## src/rtl/timer_pkg.sv

```systemverilog
// Shared definitions for the timer arbiter: FSM state encoding and a one-hot helper.
// Latency: n/a (declarations only).
// Backpressure: n/a.
package timer_pkg;

    // Upper bound on requesters; onehot() returns this many bits and callers
    // cast the result down to their own requester count.
    localparam int MAX_REQ = 8;

    typedef enum logic [1:0] {
        S_IDLE  = 2'd0,
        S_COUNT = 2'd1,
        S_DONE  = 2'd2
    } state_e;

    function automatic logic [MAX_REQ-1:0] onehot(input int unsigned idx);
        onehot = MAX_REQ'(1) << idx;
    endfunction

endpackage

```

## src/rtl/timer_arbiter_rr_pick.sv

```systemverilog
// Round-robin priority picker: first asserted req at or above ptr, wrapping.
// Latency: combinational.
// Backpressure: none; valid simply mirrors |req.
// Ports: req (request vector), ptr (search start), valid (any request), index (winner).
module rr_pick #(
    parameter int NUM_REQ = 4,
    parameter int IDX_W   = 2
) (
    input  logic [NUM_REQ-1:0] req,
    input  logic [IDX_W-1:0]   ptr,
    output logic               valid,
    output logic [IDX_W-1:0]   index
);

    always_comb begin
        int               j;
        logic [IDX_W-1:0] cand;
        j     = 0;
        cand  = '0;
        valid = |req;
        index = '0;
        // Walk offsets from farthest to nearest so the candidate closest to
        // ptr (in wrapped order) is the last one written and therefore wins.
        for (int off = NUM_REQ - 1; off >= 0; off--) begin
            j = int'(ptr) + off;
            if (j >= NUM_REQ) begin
                j = j - NUM_REQ;
            end
            cand = IDX_W'(j);
            if (req[cand]) begin
                index = cand;
            end
        end
    end

endmodule

```

## src/rtl/timer_arbiter.sv

```systemverilog
// Shares one down-counting timer between NUM_REQ requesters, granted round-robin.
// Latency: grant one edge after request in IDLE; done D+1 edges after grant; next grant 2 edges after done.
// Backpressure: non-owners wait (req held) until the owner finishes or aborts.
// Ports: clk, reset (sync, active-high), req/req_delay (per-requester level and delay),
//        grant/done (one-hot owner / expiry pulse), busy (not idle), count (remaining ticks).
module timer_arbiter
    import timer_pkg::*;
#(
    parameter int NUM_REQ    = 4,
    parameter int DATA_WIDTH = 5
) (
    input  logic                           clk,
    input  logic                           reset,
    input  logic [NUM_REQ-1:0]             req,
    input  logic [NUM_REQ*DATA_WIDTH-1:0]  req_delay,
    output logic [NUM_REQ-1:0]             grant,
    output logic [NUM_REQ-1:0]             done,
    output logic                           busy,
    output logic [DATA_WIDTH-1:0]          count
);

    localparam int IDX_W = (NUM_REQ > 1) ? $clog2(NUM_REQ) : 1;

    state_e                  state_q,  state_d;
    logic [IDX_W-1:0]        owner_q,  owner_d;
    logic [IDX_W-1:0]        rr_ptr_q, rr_ptr_d;
    logic [DATA_WIDTH-1:0]   count_q,  count_d;

    logic                    pick_vld;
    logic [IDX_W-1:0]        pick_idx;
    logic [IDX_W-1:0]        owner_inc;
    logic [NUM_REQ-1:0]      owner_oh;

    rr_pick #(
        .NUM_REQ (NUM_REQ),
        .IDX_W   (IDX_W)
    ) u_rr_pick (
        .req   (req),
        .ptr   (rr_ptr_q),
        .valid (pick_vld),
        .index (pick_idx)
    );

    // Owner + 1 modulo NUM_REQ (NUM_REQ need not be a power of two).
    assign owner_inc = (owner_q == IDX_W'(NUM_REQ - 1)) ? '0 : owner_q + IDX_W'(1);

    always_comb begin
        state_d  = state_q;
        owner_d  = owner_q;
        rr_ptr_d = rr_ptr_q;
        count_d  = count_q;
        case (state_q)
            S_IDLE: begin
                if (pick_vld) begin
                    owner_d = pick_idx;
                    count_d = req_delay[int'(pick_idx)*DATA_WIDTH +: DATA_WIDTH];
                    state_d = S_COUNT;
                end
            end
            S_COUNT: begin
                // Abort is checked first so it beats expiry in the same cycle.
                if (!req[owner_q]) begin
                    count_d  = '0;
                    rr_ptr_d = owner_inc;
                    state_d  = S_IDLE;
                end else if (count_q != '0) begin
                    count_d = count_q - DATA_WIDTH'(1);
                end else begin
                    state_d = S_DONE;
                end
            end
            S_DONE: begin
                rr_ptr_d = owner_inc;
                state_d  = S_IDLE;
            end
            default: begin
                state_d = S_IDLE;
            end
        endcase
    end

    always_ff @(posedge clk) begin
        if (reset) begin
            state_q  <= S_IDLE;
            owner_q  <= '0;
            rr_ptr_q <= '0;
            count_q  <= '0;
        end else begin
            state_q  <= state_d;
            owner_q  <= owner_d;
            rr_ptr_q <= rr_ptr_d;
            count_q  <= count_d;
        end
    end

    // Outputs decode straight from state so grant and done can never overlap.
    assign owner_oh = NUM_REQ'(onehot(32'(owner_q)));
    assign grant    = (state_q == S_COUNT) ? owner_oh : '0;
    assign done     = (state_q == S_DONE)  ? owner_oh : '0;
    assign busy     = (state_q != S_IDLE);
    assign count    = count_q;

endmodule
```

## config.mk

```make
export PLATFORM = ihp-sg13g2
export DESIGN_NAME = timer_arbiter
export DESIGN_NICKNAME = d
export VERILOG_FILES = /design/src/rtl/timer_pkg.sv /design/src/rtl/timer_arbiter_rr_pick.sv /design/src/rtl/timer_arbiter.sv
export SDC_FILE = /design/constraint.sdc
export NUM_CORES = 1
export LEC_CHECK = 0
export ABC_AREA = 1
export BUFFER_PORTS_ARGS = -buffer_cell sg13g2_buf_1
export CAP_MARGIN = 5
export CORE_MARGIN = 17
export CORE_UTILIZATION = 54
export DETAILED_ROUTE_END_ITERATION = 6
export PLACE_DENSITY = 0.8
export SLEW_MARGIN = 20
export SYNTH_ARGS = -nofsm -noshare
export SYNTH_HDL_FRONTEND = slang
export SYNTH_SLANG_ARGS = --single-unit
```

## constraint.sdc

```tcl
create_clock -name clk -period 1.4 [get_ports clk]
set_input_delay 0.28 -clock clk [delete_from_list [all_inputs] [get_ports clk]]
set_output_delay 0.28 -clock clk [all_outputs]
set_load 0.01 [all_outputs]
```

==> results.py, run 1 <==
metrics = {
    "cells_and_area": {
        "drive_gt1_frac": 0.190,
        "nFillCells": 217,
        "fin_util": 0.702,
        "nets": 290,
        "syn_to_final_growth_pct": 23.3,
        "diodes": 0,
    },
    "routing": {
        "finalWirelength_um": 4240,
        "wl_per_cell_um": 16.1,
        "drtAntennaViolNets": 0,
        "num_vias": 1280,
        "dr.first_iter.drc_count": 58,
        "drcViolationCount": 0,
        "avgViaCountPerCell": 4.87,
        "firstDrtPassIters": 4,
    },
    "timing": {
        "drv_fanout": 0,
        "maxSlewViolCount": 0,
        "whs_ps": 299,
        "skew_ps": 3.27,
        "worst_slack_ps": 77.8,
        "setup_viol": 0,
        "finalSetupTns_ps": 0,
        "period_share": 0.944,
        "hold_viol_final": 0,
        "rsz0062_at_grt": "true",
        "fmax_mhz": 756,
        "maxSlewHeadroom": 0.908,
        "tightestPinTransition_ps": 232,
        "min_period_ps": 1320,
    },
    "run": {
        "max_cap_violations": 0,
    },
    "cts": {
        "cts-root-buf": "buf_2",
        "clk_path_buf_depth": 2,
        "cts.sinks": 11,
        "cts_buffers": 3,
        "clk_pin_slew_ps": 70,
        "cts_tree": "built",
        "clk_latency_ps": 170,
        "htreeDepth": 1,
    },
    "floorplanning": {
        "num_rows": 16,
        "io_pins": 40,
        "core-area_um2": 3800,
        "taps": 0,
        "dieArea_um2": 9470,
        "fp.dieH_um": 97.3,
        "die_w_um": 97.3,
        "initial_utilization": 0.569,
    },
    "logic_synthesis": {
        "synthCells": 193,
        "syn_area_per_cell_um2": 11.2,
        "ys_ff_latch": 11,
        "seq_area_frac_synth": 0.249,
        "yosysWarningCount": 1,
        "ys_types": 27,
        "syn-cell-area_um2": 2160,
    },
    "setup_path": {
        "slowest_delay_ps": 290,
        "crit_path_end_kind": "flip-flop",
        "startpoint_type": "flip-flop",
        "crit_top_cell": "nand2_2",
        "critPathArrivalTime_ps": 1370,
        "crit_slowest_cell": "dfrbpq_2",
        "cp_data_required_time_ps": 1450,
        "path_max_fanout": 8,
        "worstSetupPathType": "reg2reg",
        "path_cells": "nand2_2, nand2_2, nand2_2, nand3_1, nand3_1, nand2_2, nand2_2, buf_2, nand2b_1, nand3_1, nand2_1, nand2_1, a21oi_2",
    },
    "global_routing": {
        "grt_overflow": 0,
        "grt_pass1_vias": 1261,
        "grt_pass1_wl_um": 6750,
        "antenna_found_initial": 0,
        "grt_max_degree": 9,
        "track_usage": 0.0630,
    },
    "placed_design": {
        "io_buffer_count": 39,
        "gp_congestion": 0.565,
        "hpwl_um": 3460,
        "pre_cts_slack_ps": -5.36,
    },
    "power": {
        "vdd_drop_max_mv": 7.18,
        "power_density_nw_per_um2": 713,
        "p_leak_nw": 81.1,
        "p_total_w": 0.00190,
    },
    "min_path": {
        "hold_path.class": "in2reg",
    },
    "outcome": {
        "status": "complete, no violations",
    },
}
==> report_power, final <==
part	total (W)	switching [W]	internal, W
registers	0.000644	0.0000815	0.000563
clock network	0.000114	0.0000692	0.0000451
logic	0.00114	0.000663	0.000481
==> final cells by class <==
class,instances,area (µm²),area share
inverter,40,240,0.0897
tie,11,79.8,0.0299
timing repair buffer,60,463,0.173
clock inverter,1,5.44,0.00204
clock buffer,3,27.2,0.0102
sequential,11,541,0.203
multi-input combinational,137,1310,0.492
==> what timing repair did <==
item,4_1_cts,5_1_grt
pin swaps,0,9
hold buffers,0,0
setup endpoints to repair,4,5
resized for setup,1,9
setup buffers,0,4
==> synth_stat cells, drive strengths merged <==
master	count	share of area
inv	40	0.11
nand2	38	0.15
nor2	25	0.089
nand3	23	0.096
a21oi	19	0.095
dfrbpq	11	0.25
o21ai	9	0.038
nand2b	7	0.039
nor3	6	0.029
buf	4	0.045
xnor2	3	0.020
nor2b	2	0.0084
a22oi	1	0.0050
and2	1	0.0042
nand3b	1	0.0059
nor4	1	0.0050
tiehi	1	0.0034
xor2	1	0.0067
==> worst max-delay path: cells and delay by family, from the launching register on <==
kind | cells | cell delay, ps
buf+inv | 1 | 100
flops | 1 | 290
simple gates | 11 | 730
compound gates | 1 | 60
==> layer usage <==
layer   global-route usage  up-vias  share of wire  routed length (µm)
Metal5                   0        -              0                   0
Metal4                   0        0          0.022                  93
Metal3               0.103       12           0.46                1950
Metal2               0.156      531           0.52                2200
Metal1                   -      737              -                   -
==> stage by stage <==
step                cell area, µm²  std cells
finish                        2670        263
global route                  2670        263
CTS                           2600        259
detailed placement            2570        255
global placement              2570        255
floorplan                     2240        203
==> cell families after synthesis <==
family,count (synthesis),share of synthesized area
AND/OR/NAND/NOR,104,0.428
buffers and inverters,44,0.156
AO/OA/AOI/OAI,29,0.137
flip-flops,11,0.249
XOR/XNOR,4,0.0268
other,1,0.00335
==> placed cells by master, fill, tap and decap left out <==
master and count:
a21oi_1 11, a21oi_2 8, a22oi_1 1, and2_1 1, buf_1 56, buf_2 5, buf_4 1, buf_8 1
dfrbpq_1 10, dfrbpq_2 1, inv_1 35, inv_2 5, inv_8 1, nand2_1 20, nand2_2 18, nand2b_1 3
nand2b_2 4, nand3_1 23, nand3b_1 1, nor2_1 20, nor2_2 5, nor2b_1 2, nor3_1 5, nor3_2 1
nor4_1 1, o21ai_1 9, tiehi 11, xnor2_1 3, xor2_1 1
==> worst paths after layout <==
kind | startpoint | end | slack [ps] | cells after the start
worst max-delay path | rr_ptr_q[0]$_SDFFE_PP0P_ | count[1]$_SDFFE_PP0P_ | 80 | 13
worst min register to register | count[2]$_SDFFE_PP0P_ | count[2]$_SDFFE_PP0P_ | 370 | 2
worst max register to register | rr_ptr_q[0]$_SDFFE_PP0P_ | count[1]$_SDFFE_PP0P_ | 80 | 13
worst min-delay path | reset | state_q[0]$_SDFFE_PP0P_ | 300 | 2
==> state kept, by name (all words and copies together), names as in the netlist <==
signal / count
count: 5
owner_q: 2
rr_ptr_q: 2
state_q: 2
Note: power is estimated with default switching activity, not from simulation.
==> run 2: changes to the inputs <==
--- a/config.mk
+++ b/config.mk
@@ -7,11 +7,12 @@
 export LEC_CHECK = 0
 export ABC_AREA = 1
 export BUFFER_PORTS_ARGS = -buffer_cell sg13g2_buf_1
-export CAP_MARGIN = 5
+export CAP_MARGIN = 10
 export CORE_MARGIN = 17
 export CORE_UTILIZATION = 54
 export DETAILED_ROUTE_END_ITERATION = 6
 export PLACE_DENSITY = 0.8
+export REMOVE_ABC_BUFFERS = 1
 export SLEW_MARGIN = 20
 export SYNTH_ARGS = -nofsm -noshare
 export SYNTH_HDL_FRONTEND = slang
==> constraint.sdc (replaced) <==
create_clock -name clk -period 1.4 [get_ports clk]
set_input_delay 0.28 -clock clk [delete_from_list [all_inputs] [get_ports clk]]
set_output_delay 0.28 -clock clk [all_outputs]
set_load 0.02 [all_outputs]
==> run 2 against run 1 <==
  * Global-route usage rose by 0.28 points
  * Clock power barely moved
  * Sequential power fell by 2%
  * Sequential share of layout area fell by 0.069 points
  * Fmax rose by 0.82%
  * Via count rose by 1.0%
  * Register-to-register slack barely moved
  * Largest cell class unchanged
  * First-iteration DRC count rose by 110%
==> results.py, run 2 (synthesized netlist as in run 1, its figures left out) <==
metrics = {
    "timing": {
        "maxSlewViolCount": 0,
        "setup_viol": 0,
        "period_share": 0.937,
        "maxSlewHeadroom": 0.917,
        "min_period_ps": 1310,
        "rsz0062_at_grt": "true",
        "tightestPinTransition_ps": 208,
        "whs_ps": 296,
        "fmax_mhz": 763,
        "hold_viol_final": 0,
        "drv_fanout": 0,
        "skew_ps": 1.33,
    },
    "floorplanning": {
        "initial_utilization": 0.569,
        "die_w_um": 97.3,
        "dieArea_um2": 9470,
        "num_rows": 16,
        "fp.dieH_um": 97.3,
        "taps": 0,
        "io_pins": 40,
        "core-area_um2": 3800,
    },
    "cts": {
        "cts_tree": "built",
        "cts.sinks": 11,
        "hold_buffers": 0,
        "clk_pin_slew_ps": 70,
        "clk_path_buf_depth": 2,
        "cts_buffers": 3,
        "clk_latency_ps": 160,
        "htreeDepth": 1,
        "cts-root-buf": "buf_2",
    },
    "routing": {
        "finalWirelength_um": 4230,
        "metal2_length_um": 2270,
        "drtAntennaViolNets": 0,
        "firstDrtPassIters": 4,
        "dr.first_iter.drc_count": 119,
        "drcViolationCount": 0,
        "wl_per_cell_um": 16.0,
        "dr_wl_metal4_um": 49,
        "avgViaCountPerCell": 4.88,
        "dr_wl_metal3_um": 1920,
        "num_vias": 1293,
    },
    "placed_design": {
        "gp_congestion": 0.560,
        "hpwl_um": 3620,
        "io_buffer_count": 39,
    },
    "power": {
        "p_switching_w": 0.000846,
        "internal-power_w": 0.00111,
        "pwr-share-clk": 0.058,
        "p_total_w": 0.00196,
        "p_leak_nw": 79.0,
        "vdd_drop_max_mv": 8.88,
        "p_seq_frac": 0.322,
        "swShare": 0.432,
        "power_frac_comb": 0.620,
        "power_density_nw_per_um2": 728,
    },
    "outcome": {
        "status": "complete, no violations",
    },
    "global_routing": {
        "grt_overflow": 0,
        "antenna_found_initial": 0,
        "track_usage": 0.0658,
        "grt_pass1_vias": 1325,
        "grt_pass1_wl_um": 7070,
        "grt_max_degree": 9,
    },
    "run": {
        "max_cap_violations": 0,
    },
    "setup_path": {
        "worstSetupPathType": "reg2reg",
        "cp_data_required_time_ps": 1450,
        "path_max_fanout": 8,
        "critPathArrivalTime_ps": 1360,
        "startpoint_type": "flip-flop",
        "crit_path_end_kind": "flip-flop",
    },
    "cells_and_area": {
        "mostFrequentLayoutCells": "buf_1, inv_1, nand3_1",
        "final_common_cell": "buf_1",
        "nets": 292,
        "syn_to_final_growth_pct": 24.1,
        "diodes": 0,
        "largest_reg_flops": 5,
        "drive_gt1_frac": 0.189,
    },
    "min_path": {
        "hold_path.class": "in2reg",
    },
}
[run 2: changes by cell type in the layout (fill, tap and decap cells not counted)]
cell / before / now
nand2_2: 18 / 17
a21oi_1: 11 / 12
buf_2: 5 / 6
buf_8: 1 / 2
a21oi_2: 8 / 7
buf_4: 1 / 0
dfrbpq_1: 10 / 9
dfrbpq_2: 1 / 2
nand2_1: 20 / 21
buf_1: 56 / 57
[run 2: area by class of cell]
| class | count | area [µm²] |
|---|---|---|
| clock buffer | 3 | 27.2 |
| inverter | 40 | 240 |
| sequential | 11 | 543 |
| tie | 11 | 79.8 |
| timing repair buffer | 62 | 488 |
| clock inverter | 1 | 5.44 |
| multi-input combinational | 137 | 1300 |
| fill | 226 | 1120 |
[run 2: worst paths after layout]
| check | slack, ps | depth (start not counted) | to | from |
|---|---|---|---|---|
| max | 90 | 11 | count[0]$_SDFFE_PP0P_ | rr_ptr_q[0]$_SDFFE_PP0P_ |
| min | 300 | 2 | state_q[1]$_SDFFE_PP0P_ | reset |
| max reg2reg | 90 | 11 | count[0]$_SDFFE_PP0P_ | rr_ptr_q[0]$_SDFFE_PP0P_ |
| min reg2reg | 370 | 2 | count[2]$_SDFFE_PP0P_ | count[2]$_SDFFE_PP0P_ |
[run 2: metal layers]
layer   global-route usage  share of wire  up-vias
Metal1                   -              -      743
Metal2               0.166           0.54      532
Metal3               0.105           0.45       18
Metal4                   0          0.012        0
Metal5                   0              0        -
[run 2: power by group through the flow]
stage | registers, W | logic, W | clock network (W)
after floorplan | 0.000666 | 0.000767 | 0
after global placement | 0.000636 | 0.00112 | 0
after detailed placement | 0.000635 | 0.00113 | 0
after CTS | 0.000627 | 0.00114 | 0.000117
after global routing | 0.000644 | 0.00137 | 0.000133
final | 0.000630 | 0.00121 | 0.000113
[run 2: repair_timing]
item,in CTS,in global routing
setup buffers,0,4
gates resized for setup,0,9
setup endpoints to repair,0,5
[run 2: per-stage QoR]
step                      std cells   util  area, µm²  setup TNS [ps]  setup slack [ps]
after CTS                       261  0.689       2620               0              84.6
after global placement          257  0.681       2590               0              28.7
after floorplan                 199      -       2140               0              5.71
after global routing            265  0.707       2690            -182             -46.0
final                           265  0.707       2690               0              88.6
after detailed placement        257  0.681       2590           -6.80             -6.80
[run 2: critical path: stages (launching register included)]
cell	delay (ps)
dfrbpq_2	210
buf_8	90
xor2_1	140
nor2_1	60
nand3_1	50
nand3b_1	120
a21oi_2	170
buf_1	110
nand3_1	80
nand2_1	50
nand2_1	60
a21oi_2	60
==> run 3: changes to the inputs <==
--- a/config.mk
+++ b/config.mk
@@ -8,10 +8,11 @@
 export ABC_AREA = 1
 export BUFFER_PORTS_ARGS = -buffer_cell sg13g2_buf_1
 export CAP_MARGIN = 10
-export CORE_MARGIN = 17
-export CORE_UTILIZATION = 54
+export CORE_AREA = 17 17 80 83
 export DETAILED_ROUTE_END_ITERATION = 6
-export PLACE_DENSITY = 0.8
+export DIE_AREA = 0 0 97 100
+export GPL_ROUTABILITY_DRIVEN = 1
+export PLACE_DENSITY = 0.82
 export REMOVE_ABC_BUFFERS = 1
 export SLEW_MARGIN = 20
 export SYNTH_ARGS = -nofsm -noshare
==> constraint.sdc (replaced) <==
create_clock -name clk -period 1.6 [get_ports clk]
set_input_delay 0.32 -clock clk [delete_from_list [all_inputs] [get_ports clk]]
set_output_delay 0.32 -clock clk [all_outputs]
set_load 0.02 [all_outputs]
==> run 3 against run 2 <==
  * Die area grew 2.4%
  * Worst hold slack gained 41 ps
  * Routed wire length shrank 6.9%
  * Power shrank 18%
==> results.py, run 3 (synthesized netlist as in run 1, its figures left out) <==
metrics = {
    "outcome": {
        "status": "complete, no violations",
    },
    "routing": {
        "avgViaCountPerCell": 5.04,
        "dr_wl_metal3_um": 1940,
        "dr.max_layer_used": "Metal4",
        "metal2_length_um": 1980,
        "dr.first_iter.drc_count": 51,
        "drtAntennaViolNets": 0,
        "num_vias": 1251,
        "firstDrtPassIters": 4,
        "drcViolationCount": 0,
        "dr_wl_metal4_um": 20,
        "wl_per_cell_um": 15.9,
        "finalWirelength_um": 3940,
    },
    "floorplanning": {
        "initial_utilization": 0.574,
        "core-area_um2": 3770,
        "die_w_um": 97,
        "taps": 0,
        "dieArea_um2": 9700,
        "fp.dieH_um": 100,
        "num_rows": 16,
        "io_pins": 40,
    },
    "timing": {
        "fmax_mhz": 720,
        "setup_viol": 0,
        "maxSlewViolCount": 0,
        "finalSetupTns_ps": 0,
        "drv_fanout": 0,
        "tightestPinTransition_ps": 219,
        "period_share": 0.868,
        "whs_ps": 337,
        "min_period_ps": 1390,
        "rsz0062_at_grt": "false",
        "hold_viol_final": 0,
        "skew_ps": 6.22,
        "maxSlewHeadroom": 0.913,
    },
    "cells_and_area": {
        "largest_reg_flops": 5,
        "final_common_cell": "buf_1",
        "nets": 275,
        "stdcell_count": 248,
        "fin_util": 0.667,
        "syn_to_final_growth_pct": 16.3,
        "diodes": 0,
        "mostFrequentLayoutCells": "buf_1, inv_1, nand2_1",
        "drive_gt1_frac": 0.157,
        "nFillCells": 228,
    },
    "cts": {
        "cts_tree": "built",
        "clk_path_buf_depth": 2,
        "cts_buffers": 3,
        "clk_latency_ps": 170,
        "cts.sinks": 11,
        "cts_setup_buffers": 0,
        "htreeDepth": 1,
        "clk_pin_slew_ps": 70,
        "cts-root-buf": "buf_2",
    },
    "global_routing": {
        "grt_max_degree": 9,
        "antenna_found_initial": 0,
        "grt_pass1_wl_um": 6520,
        "track_usage": 0.0603,
        "grt_overflow": 0,
        "grt_pass1_vias": 1225,
    },
    "setup_path": {
        "cp_data_required_time_ps": 1660,
        "crit_path_end_kind": "flip-flop",
        "critPathArrivalTime_ps": 1450,
        "worstSetupPathType": "reg2reg",
        "r2r_cells": 14,
        "startpoint_type": "flip-flop",
        "path_max_fanout": 8,
    },
    "power": {
        "vdd_drop_max_mv": 7.28,
        "p_leak_nw": 83.5,
        "power_density_nw_per_um2": 635,
        "p_total_w": 0.00160,
    },
    "placed_design": {
        "io_buffer_count": 39,
        "gp_congestion": 0.569,
        "dp_cells": 244,
        "hpwl_um": 3360,
    },
    "min_path": {
        "hold_depth": 2,
        "hold_path.class": "in2reg",
    },
    "run": {
        "max_cap_violations": 0,
    },
}
[run 3: cell count changes in the layout (fill, tap and decap cells not counted), sizes merged]
cell / before / now
buf: 65 / 48
[run 3: worst paths after layout]
check / startpoint / endpoint / slack (ps)
worst max-delay path: rr_ptr_q[0]$_SDFFE_PP0P_ / count[3]$_SDFFE_PP0P_ / 210
worst min-delay path: reset / state_q[0]$_SDFFE_PP0P_ / 340
worst max register to register: rr_ptr_q[0]$_SDFFE_PP0P_ / count[3]$_SDFFE_PP0P_ / 210
worst min register to register: count[2]$_SDFFE_PP0P_ / count[2]$_SDFFE_PP0P_ / 380
[run 3: where the power goes]
group	internal [W]	switching, W	total [W]
combinational	0.000361	0.000578	0.000939
clock	0.0000394	0.0000593	0.0000988
sequential	0.000492	0.0000687	0.000561
total	0.000893	0.000706	0.00160
[run 3: worst max-delay path, stage by stage (launching register included)]
cell	delay (ps)
dfrbpq_2	280
inv_8	50
nand2_1	30
nand2_1	80
nor2_1	120
nor2_2	70
nand2_1	40
nand2b_1	70
nand2_2	60
buf_1	160
nand3_1	120
nand3_1	60
nand2_1	50
nand2_1	50
a21oi_2	50
[run 3: what timing repair did]
action                                  CTS  global route
resized for setup                         0             1
endpoints found under the setup margin    0             4
hold buffers                              0             0
[run 3: cell type report]
type	instances	area, µm²	share of cell area
sequential	11	541	0.215
multi-input combinational	137	1280	0.509
inverter	40	240	0.0952
clock inverter	1	5.44	0.00216
clock buffer	3	27.2	0.0108
timing repair buffer	45	343	0.136
tie	11	79.8	0.0317
[run 3: per-stage QoR]
step / setup slack [ps] / area, µm²
after floorplan: 206 / 2140
after global placement: 71.1 / 2480
after detailed placement: 53.3 / 2480
after CTS: 110 / 2510
after global routing: 35.3 / 2520
final: 212 / 2520
[run 3: routing by layer]
| layer | GRT usage | vias to the layer above |
|---|---|---|
| Metal1 | - | 712 |
| Metal2 | 0.143 | 529 |
| Metal3 | 0.103 | 10 |
| Metal4 | 0 | 0 |
| Metal5 | 0 | - |
